File: config.mk
export PLATFORM = ihp-sg13g2
export DESIGN_NAME = err_log
export DESIGN_NICKNAME = d
export VERILOG_FILES = /design/src/rtl/counter4_checker_err_log.sv
export SDC_FILE = /design/constraint.sdc
export NUM_CORES = 1
export LEC_CHECK = 0
export ABC_AREA = 1
export BUFFER_PORTS_ARGS = -buffer_cell sg13g2_buf_4
export CAP_MARGIN = 40
export CELL_PAD_IN_SITES_DETAIL_PLACEMENT = 1
export CELL_PAD_IN_SITES_GLOBAL_PLACEMENT = 2
export CORE_MARGIN = 25
export CORE_UTILIZATION = 31
export DETAILED_ROUTE_END_ITERATION = 8
export PLACE_DENSITY = 0.9
export SLEW_MARGIN = 25
export SYNTH_ARGS = -nofsm -noshare
export SYNTH_HDL_FRONTEND = slang
export SYNTH_SLANG_ARGS = --single-unit
File: constraint.sdc
create_clock -name clk -period 1.4 [get_ports clk]
set_clock_uncertainty 0.05 [all_clocks]
set_input_delay 0.14 -clock clk [delete_from_list [all_inputs] [get_ports clk]]
set_output_delay 0.14 -clock clk [all_outputs]
set_load 0.01 [all_outputs]
File: src/rtl/counter4_checker_err_log.sv
// Error log: saturating error counter plus capture of the first error since clear.
module err_log #(
  parameter int unsigned WIDTH = 4,
  parameter int unsigned ERR_W = 8
) (
  input  logic             clk,
  input  logic             reset,
  input  logic             hit,
  input  logic             clr,
  input  logic [WIDTH-1:0] exp,
  input  logic [WIDTH-1:0] act,
  output logic [ERR_W-1:0] err_cnt,
  output logic [WIDTH-1:0] first_exp,
  output logic [WIDTH-1:0] first_act
);

  logic [ERR_W-1:0] cnt_q, cnt_d;
  logic [WIDTH-1:0] exp_q, exp_d;
  logic [WIDTH-1:0] act_q, act_d;
  logic             captured_q, captured_d;

  // Next-state: clear wins, otherwise count (saturating) and capture only the first hit.
  always_comb begin
    cnt_d      = cnt_q;
    exp_d      = exp_q;
    act_d      = act_q;
    captured_d = captured_q;
    if (clr) begin
      cnt_d      = '0;
      exp_d      = '0;
      act_d      = '0;
      captured_d = 1'b0;
    end else if (hit) begin
      if (cnt_q != '1) begin
        cnt_d = cnt_q + 1'b1;
      end
      if (!captured_q) begin
        captured_d = 1'b1;
        exp_d      = exp;
        act_d      = act;
      end
    end
  end

  // Log registers.
  always_ff @(posedge clk or negedge reset) begin
    if (!reset) begin
      cnt_q      <= '0;
      exp_q      <= '0;
      act_q      <= '0;
      captured_q <= 1'b0;
    end else begin
      cnt_q      <= cnt_d;
      exp_q      <= exp_d;
      act_q      <= act_d;
      captured_q <= captured_d;
    end
  end

  assign err_cnt   = cnt_q;
  assign first_exp = exp_q;
  assign first_act = act_q;

endmodule

* After elaboration in Yosys (flattened, before gate mapping)
Index checks and enable logic that the tools add are counted.
Cells by class: eq/ne operators 2, add/subtract/negate cells 1, mux-type cells 11, reduce and logical (&&, ||, !) cells 4
Operators by type and width (number):
- $mux W4 | 6
- $mux W8 | 3
- $add A8 B1 Y8 const B | 1
- $ne A8 B8 Y1 const B | 1
- $reduce_and A2 Y1 | 2
- $reduce_bool A2 Y1 | 2
- $mux W1 | 2
- $ne A2 B2 Y1 const B | 1
Storage, ports and cells: word-level logic and storage cells 22, bits in registers 17, output and inout port bits 16

* Longest topological paths before layout
Gate-level depths: netlist (run 1).
depth after elaboration 4, gate-level depth with buffers 7, gate-level depth less buffers 7

* Worst setup path before layout (run 1)
No wires, ideal clock.
kind flip-flop to flip-flop, from reg cnt_q[0], in the netlist err_cnt[0], to reg cnt_q[4], in the netlist err_cnt[4], clock period less this slack 1190 ps, buffers on the path 0, slack 210 ps, data arrival time 1021 ps, required time 1231 ps, cell stages (with the launch flop) 8, cells stage by stage dfrbpq_1 nand3_1 nor3_2 nand4_1 nand2_2 nand2_2 nand2_1 nand2_1
Between the ends: cells in the longest elaborated chain, start to end 4, elaborated cells between the ends (all ways) 7, those cells by class add/sub: 1; eq/ne: 1; mux: 3; reduce/logical: 2
RTL lines:
- start: declaration | RTL line 17 | logic [ERR_W-1:0] cnt_q, cnt_d;
- start signal: assignment | RTL line 53 | cnt_q <= cnt_d;
- $add A8 B1 Y8 | RTL line 35 | cnt_d = cnt_q + 1'b1;
- $mux W8 | RTL line 34 | if (cnt_q != '1) begin
- $mux W8 | RTL line 33 | end else if (hit) begin
- $mux W8 | RTL line 28 | if (clr) begin
Several ways; a longest one is shown, not always the timed one. The select of a mux whose other input is x is not followed. A chain may end at the register's enable or synchronous reset.

* Worst setup path in the final report (run 1)
Ends and elaborated chain as after synthesis.

==> flow_summary.ini, run 1 <==
[run_status]
status = finished, final reports clean

[floorplanning]
fp.dieH_um = 118.8
coreArea_um2 = 4380
tap_cells = 0
dieArea_um2 = 14110
die_w_um = 118.8
num_io_pins = 28
rows = 17
start_util_pct = 33.47

[critical_path]
crit_path_start_kind = flop
r2r_end = err_cnt[4]
rr_worst_depth = 7
r2r_slack_ns = 0.18
critical_path_class = flop to flop
crit_path_max_fanout = 7
r2r_start = err_cnt[0]
crit_path_end_kind = flop
cp_data_required_time_ns = 1.43
arrival_ns = 1.25

[clock_tree]
clk_latency_ns = 0.19
cts_buffer_depth = 2
cts_inserted_buffers = 5
cts_root_buffer = buf_2
cts_tree = built
postCtsResizedCells = 0
htree_levels = 2
postCtsSetupRepairBufs = 0
path_clk_slew_ns = 0.06
cts_sinks = 17
ctsHoldBuffers = 0

[worst_hold_path]
holdPathEnd = err_cnt[7]
hold_class = input pin to flop
worstHoldPathCells = 2
hold_start = clr

[routing]
metal4_length_um = 38
first_iter_violations = 62
metal3_length_um = 1270
wire_per_inst_um = 26.90
vias = 739
drc = 0
via_per_inst = 5.474
drt-metal2-wl_um = 2322
first_pass_iters = 4
top_layer_used = Metal4
postRouteAntennaNets = 0
wl_um = 3631

[grt]
grt_first_pass_wirelength_um = 5644
grt_pass1_vias = 796
grt_overflow = 0
grt_max_degree = 9
antenna_found_initial = 0
grt_usage_pct = 3.825

[final_layout]
layout.nets = 146
final_area_um2 = 1949
fin_util_pct = 44.49
drive_above_1_share_pct = 25.93
n_antenna_cell = 0
syn_to_final_growth_pct = 32.92
fill_cells = 332

[synth]
synth_xor_area_share_pct = 1.980
synth.avg_cell_area_um2 = 15.27
synth.net_count = 108
synth_area_leaders = dfrbpq_1 (57%), nand2_1 (10%), inv_1 (6.7%), nand3_1 (5.6%), o21ai_1 (5.0%)
yosysTopAreaCell = dfrbpq_1
synth.mux.area_fraction_pct = 0
synth-compound-area-share_pct = 8.045
syn_area_um2 = 1466
synth_cells = 96
synth-simple-area-share_pct = 25.50
synth_top_area_share_pct = 56.81
yosysUniqueCellTypes = 14
synth-seq-cells = 17
ys_seq_area_share_pct = 56.81
synth_comb_area_leader = simple AND/OR/NAND/NOR gates
yosysWarnings = 1

[sta]
hold_viol = 0
timing.fmax_ghz = 0.8198
min_period_ns = 1.220
timing.final.crit_share_pct = 87.13
drv_slew = 0
setup_violations = 0
finalSetupTns_ns = 0
setup_ws_ns = 0.1801
drv_fanout = 0
tightest_slew_ns = 0.2836
rsz0062_at_grt = false
max_slew_margin_pct = 88.69

[run]
drv_cap = 0

[place]
post-place-ws_ns = 0.1998
hpwl_um = 2934
gp_congestion = 0.4851
placed_cell_area_um2 = 1887
port_buffers = 27

[power]
p_leak_nw = 147.5
p_total_mw = 0.9610
vdd_drop_max_mv = 2.940
powerDensity_nw_per_um2 = 493.2
[how the worst max path moves through the flow]
stage / startpoint / endpoint / cells after the start
after global routing: err_cnt[0] / err_cnt[4] / 7
after global placement: err_cnt[0] / err_cnt[6] / 6
after detailed placement: err_cnt[0] / err_cnt[6] / 6
after floorplan: err_cnt[0] / err_cnt[4] / 7
after CTS: err_cnt[0] / err_cnt[0] / 6
final: err_cnt[0] / err_cnt[4] / 7
[placed cells by master (no fill, tap or decap)]
master / instances
a21oi_1: 5
buf_1: 6
buf_2: 5
buf_4: 27
dfrbpq_1: 17
inv_1: 21
nand2_1: 21
nand2_2: 2
nand3_1: 9
nand4_1: 5
nor2_1: 4
nor3_1: 2
nor3_2: 1
o21ai_1: 8
xnor2_1: 1
xor2_1: 1
[report_power, final]
group / internal (mW) / switching, mW / total, mW
registers: 0.676 / 0.00978 / 0.686
clock network: 0.0775 / 0.112 / 0.190
logic: 0.0423 / 0.0429 / 0.0852
total: 0.796 / 0.165 / 0.961
[area by class of cell]
type / count / area (um^2) / area share [%]
Clock inverter: 3 / 16.33 / 0.8380
Inverter: 18 / 97.98 / 5.028
Sequential cell: 17 / 832.8 / 42.74
Multi-Input combinational cell: 59 / 520.7 / 26.72
Timing Repair Buffer: 33 / 435.5 / 22.35
Clock buffer: 5 / 45.36 / 2.328
[sequential cells by signal, indices dropped and copies added (netlist names)]
name and flops:
err_cnt 8, first_act 4, first_exp 4, captured_q 1
[synth_stat cells]
cell type / count
a21oi_1: 5
nand2_2: 2
xor2_1: 1
nand4_1: 5
nand2_1: 21
nor3_1: 2
nor3_2: 1
buf_1: 2
inv_1: 18
nor2_1: 4
xnor2_1: 1
nand3_1: 9
dfrbpq_1: 17
o21ai_1: 8
[per-layer routing]
| layer | global-route usage, % | vias to the layer above |
|---|---|---|
| Metal1 | - | 398 |
| Metal2 | 11.33 | 333 |
| Metal3 | 4.769 | 8 |
| Metal4 | 0 | 0 |
| Metal5 | 0 | - |
[kinds of logic (layout without fill, tap and decap cells)]
group / count (synthesis) / in the layout
and+or+nand+nor: 44 / 44
buffers and inverters: 20 / 59
DFF: 17 / 17
AOI/OAI and AO/OA: 13 / 13
xor gates and xnor gates: 2 / 2
[stage by stage]
stage                     std cells  hold slack, ns
final                           135         0.04415
after global routing            135         0.01799
after CTS                       135         0.03757
after detailed placement        127          0.2420
after global placement          127          0.2338
after floorplan                  96          0.1427
[critical path, stage by stage (launching register included)]
cell	delay [ns]
dfrbpq_1	0.26
nand3_1	0.19
nor3_2	0.16
nand4_1	0.17
nand2_2	0.13
nand2_2	0.08
nand2_1	0.05
nand2_1	0.04
Note: power is estimated with default switching activity, not from simulation.
==> run 2: changes to the inputs <==
--- a/config.mk
+++ b/config.mk
@@ -6,7 +6,7 @@
 export NUM_CORES = 1
 export LEC_CHECK = 0
 export ABC_AREA = 1
-export BUFFER_PORTS_ARGS = -buffer_cell sg13g2_buf_4
+export BUFFER_PORTS_ARGS = -buffer_cell sg13g2_buf_2
 export CAP_MARGIN = 40
 export CELL_PAD_IN_SITES_DETAIL_PLACEMENT = 1
 export CELL_PAD_IN_SITES_GLOBAL_PLACEMENT = 2
==> flow_summary.ini, run 2 (synthesized netlist as in run 1, its figures left out) <==
[critical_path]
critical_path_class = flop to flop
cp_data_required_time_ns = 1.43
rr_worst_depth = 6
arrival_ns = 1.26
crit_path_start_kind = flop
crit_path_end_kind = flop
crit_path_max_fanout = 6

[final_layout]
n_antenna_cell = 0
drive_above_1_share_pct = 26.12
final_area_um2 = 1794
largest_register_ffs = 8
syn_to_final_growth_pct = 22.40
layout_commonest_cell = buf_2
layout.nets = 145
layout_common_cells = buf_2 (32), inv_1 (21), nand2_1 (21)
fin_util_pct = 40.97
fill_cells = 330

[power]
powerDensity_nw_per_um2 = 526.7
vdd_drop_max_mv = 3.186
p_total_mw = 0.9451
p_sw_share_pct = 17.32
switching_power_mw = 0.1637
intPower_mw = 0.7813
p_leak_nw = 153.6
p_comb_share_pct = 7.3
seq_power_share_pct = 72.4
clkPwrFrac_pct = 20.3

[routing]
vias = 702
wl_um = 3363
via_per_inst = 5.239
first_iter_violations = 37
first_pass_iters = 4
wire_per_inst_um = 25.10
postRouteAntennaNets = 0
drc = 0

[place]
placed_cell_area_um2 = 1733
hpwl_um = 2703
port_buffers = 27
gp_congestion = 0.4906

[clock_tree]
cts_buffer_depth = 2
cts_tree = built
postCtsResizedCells = 0
path_clk_slew_ns = 0.07
ctsHoldBuffers = 0
cts_inserted_buffers = 5
cts_root_buffer = buf_2
clk_latency_ns = 0.19
postCtsSetupRepairBufs = 0
htree_levels = 2
cts_sinks = 17

[sta]
rsz0062_at_grt = false
hold_viol = 0
setup_violations = 0
drv_slew = 0
timing.fmax_ghz = 0.8148
max_slew_margin_pct = 87.73
drv_fanout = 0
finalSetupTns_ns = 0
timing.final.crit_share_pct = 87.66
min_period_ns = 1.227
tightest_slew_ns = 0.3077

[floorplanning]
fp.dieH_um = 118.8
die_w_um = 118.8
start_util_pct = 33.47
num_io_pins = 28
tap_cells = 0
dieArea_um2 = 14110
rows = 17
coreArea_um2 = 4380

[grt]
antenna_found_initial = 0
grt_overflow = 0
grt_pass1_vias = 774
grt_max_degree = 9
grt_first_pass_wirelength_um = 5205
grt_usage_pct = 3.528

[worst_hold_path]
worstHoldPathCells = 2
hold_class = input pin to flop

[run_status]
status = finished, final reports clean

[run]
drv_cap = 0
## run 2: cell types whose count changed in the layout (fill, tap and decap cells not counted), sizes merged
cell	before	now
buf	38	37
## run 2: critical path, stage by stage (launching register included)
cell,delay [ns]
dfrbpq_1,0.26
nand3_1,0.19
nor3_2,0.15
nand4_1,0.18
buf_1,0.16
nand4_1,0.07
nand2_1,0.06
## run 2: metal layers
layer / part of all wire, % / wire length [um] / up-vias / global-route usage, %
Metal3: 37 / 1239 / 2 / 4.718
Metal1: - / - / 396 / -
Metal5: 0 / 0 / - / 0
Metal4: 0.089 / 3 / 0 / 0
Metal2: 63 / 2120 / 304 / 10.04
## run 2: worst paths after layout
kind | to | slack [ns] | startpoint
worst max-delay path | err_cnt[0] | 0.17 | err_cnt[0]
worst min-delay path | err_cnt[7] | 0.05 | clr
worst max register to register | err_cnt[0] | 0.17 | err_cnt[0]
worst min register to register | captured_q | 0.25 | captured_q
max in group asynchronous | err_cnt[2] | 0.87 | reset
min in group asynchronous | err_cnt[7] | 0.12 | reset
## run 2: layout make-up
cell class              count  area [um^2]  share of cell area (%)
flip-flops and latches     17        832.8                   46.41
inverters                  18        97.98                   5.460
repair buffers             32        281.2                   15.67
clock inverters             3        16.33                  0.9100
clock buffers               5        45.36                   2.528
multi-input cells          59        520.7                   29.02
## run 2: metrics by stage
step,hold WS (ns),cells,setup WS (ns)
3_5_place_dp,0.2403,126,0.2141
3_3_place_gp,0.2360,126,0.2677
5_1_grt,0.05162,134,0.06556
6_report,0.05434,134,0.1728
4_1_cts,0.05154,134,0.1790
2_1_floorplan,0.1427,96,0.2098
## run 2: power groups by stage
stage / logic (mW) / clock network (mW) / registers [mW]
6_report: 0.0687 / 0.192 / 0.685
3_3_place_gp: 0.0691 / 0 / 0.694
5_1_grt: 0.0788 / 0.218 / 0.685
3_5_place_dp: 0.0703 / 0 / 0.696
4_1_cts: 0.0712 / 0.201 / 0.684
2_1_floorplan: 0.0254 / 0 / 0.698
==> run 3: changes to the inputs <==
--- a/config.mk
+++ b/config.mk
@@ -6,14 +6,15 @@
 export NUM_CORES = 1
 export LEC_CHECK = 0
 export ABC_AREA = 1
-export BUFFER_PORTS_ARGS = -buffer_cell sg13g2_buf_2
 export CAP_MARGIN = 40
 export CELL_PAD_IN_SITES_DETAIL_PLACEMENT = 1
 export CELL_PAD_IN_SITES_GLOBAL_PLACEMENT = 2
 export CORE_MARGIN = 25
-export CORE_UTILIZATION = 31
+export CORE_UTILIZATION = 35
 export DETAILED_ROUTE_END_ITERATION = 8
-export PLACE_DENSITY = 0.9
+export DONT_BUFFER_PORTS = 1
+export PLACE_DENSITY = 0.86
+export RECOVER_POWER = 100
 export SLEW_MARGIN = 25
 export SYNTH_ARGS = -nofsm -noshare
 export SYNTH_HDL_FRONTEND = slang
==> flow_summary.ini, run 3 (synthesized netlist as in run 1, its figures left out) <==
[run_status]
status = finished, violations left
violations = fanout limit

[floorplanning]
dieArea_um2 = 13160
rows = 16
tap_cells = 0
coreArea_um2 = 3861
start_util_pct = 37.97
die_w_um = 114.7
num_io_pins = 28
fp.dieH_um = 114.7

[critical_path]
crit_path_start_kind = flop
crit_path_end_kind = flop
cp_data_required_time_ns = 1.43
r2r_slack_ns = 0.14
critical_path_class = flop to flop
crit_path_max_fanout = 5
rr_worst_depth = 6
arrival_ns = 1.29
r2r_start = err_cnt[1]
r2r_end = err_cnt[6]

[sta]
tightest_slew_ns = 0.3695
hold_viol = 0
timing.final.crit_share_pct = 90.17
rsz0062_at_grt = false
finalSetupTns_ns = 0
drv_fanout = 1
setup_ws_ns = 0.1376
max_slew_margin_pct = 85.26
setup_violations = 0
min_period_ns = 1.262
timing.fmax_ghz = 0.7922
drv_slew = 0

[final_layout]
syn_to_final_growth_pct = 15.84
largest_register_ffs = 8
layout_common_cells = inv_1 (21), nand2_1 (21), dfrbpq_1 (17)
n_antenna_cell = 0
layout.nets = 126
fin_util_pct = 43.99
drive_above_1_share_pct = 6.957
final_area_um2 = 1698

[power]
p_total_mw = 0.9407
p_leak_nw = 131.6
vdd_drop_max_mv = 2.191
clkPwrFrac_pct = 20.8
switching_power_mw = 0.1613
seq_power_share_pct = 73.2
intPower_mw = 0.7793
p_sw_share_pct = 17.15
powerDensity_nw_per_um2 = 553.9
p_comb_share_pct = 6.0

[routing]
first_iter_violations = 39
wire_per_inst_um = 28.63
top_layer_used = Metal4
wl_um = 3293
drc = 0
metal4_length_um = 15
metal3_length_um = 1373
drt-metal2-wl_um = 1904
postRouteAntennaNets = 0
vias = 671
first_pass_iters = 3
via_per_inst = 5.835

[worst_hold_path]
hold_class = input pin to flop
worstHoldPathCells = 2
hold_start = hit
holdPathEnd = err_cnt[7]

[run]
drv_cap = 0

[clock_tree]
cts_tree = built
htree_levels = 2
cts_buffer_depth = 2
path_clk_slew_ns = 0.07
cts_root_buffer = buf_2
postCtsSetupRepairBufs = 0
clk_latency_ns = 0.19
cts_inserted_buffers = 5
cts_sinks = 17

[grt]
grt_max_degree = 18
grt_usage_pct = 3.654
grt_pass1_vias = 722
antenna_found_initial = 0
grt_first_pass_wirelength_um = 4953
grt_overflow = 0

[place]
gp_congestion = 0.4964
placed_cell_area_um2 = 1473
hpwl_um = 2280
port_buffers = 0
post-place-ws_ns = 0.1701
-- run 3: cell count changes in the layout (fill, tap and decap cells not counted), sizes merged --
cell         previous run  this run
buf                    37         8
dlygate4sd3             0        10
-- run 3: worst max path at each step --
stage	startpoint	endpoint	slack, ns	cells past startpoint
after floorplan	err_cnt[0]	err_cnt[4]	0.21	7
after global placement	err_cnt[1]	err_cnt[6]	0.23	6
after detailed placement	err_cnt[1]	err_cnt[6]	0.17	6
after CTS	err_cnt[1]	err_cnt[6]	0.16	6
after global routing	err_cnt[1]	err_cnt[6]	0.003	6
final	err_cnt[1]	err_cnt[6]	0.14	6
-- run 3: routing by layer --
layer | track usage (%) | vias up
Metal1 | - | 358
Metal2 | 9.675 | 309
Metal4 | 0.1108 | 0
Metal5 | 0 | -
Metal3 | 5.366 | 4
-- run 3: final cells by class --
class                      instances  area (um^2)
sequential                        17        832.8
multi-input combinational         59        520.7
timing repair buffer              13        185.1
inverter                          18        97.98
fill                             278         2163
clock inverter                     3        16.33
clock buffer                       5        45.36
-- run 3: per-stage QoR --
step / hold slack (ns) / instances
2_1_floorplan: 0.1427 / 96
4_1_cts: 0.0003628 / 109
6_report: 0.001789 / 115
3_3_place_gp: 0.1475 / 97
3_5_place_dp: 0.1478 / 97
5_1_grt: 0.0004591 / 115
-- run 3: what timing repair did --
| action | CTS | global route |
|---|---|---|
| hold endpoints to repair | 5 | 17 |
| hold buffers | 4 | 6 |
| resized for setup | 0 | 0 |
-- run 3: worst max-delay path, stage by stage (launching register included) --
cell and delay, ns:
dfrbpq_1 0.27, nand3_1 0.19, nor3_2 0.16, nand4_1 0.17
buf_1 0.17, nand3_1 0.06, a21oi_1 0.07
-- run 3: power by group through the flow --
stage	logic, mW	clock network (mW)	registers, mW
after global placement	0.0313	0	0.701
after global routing	0.0641	0.224	0.690
final	0.0568	0.195	0.689
after floorplan	0.0254	0	0.698
after CTS	0.0412	0.200	0.690
after detailed placement	0.0328	0	0.701
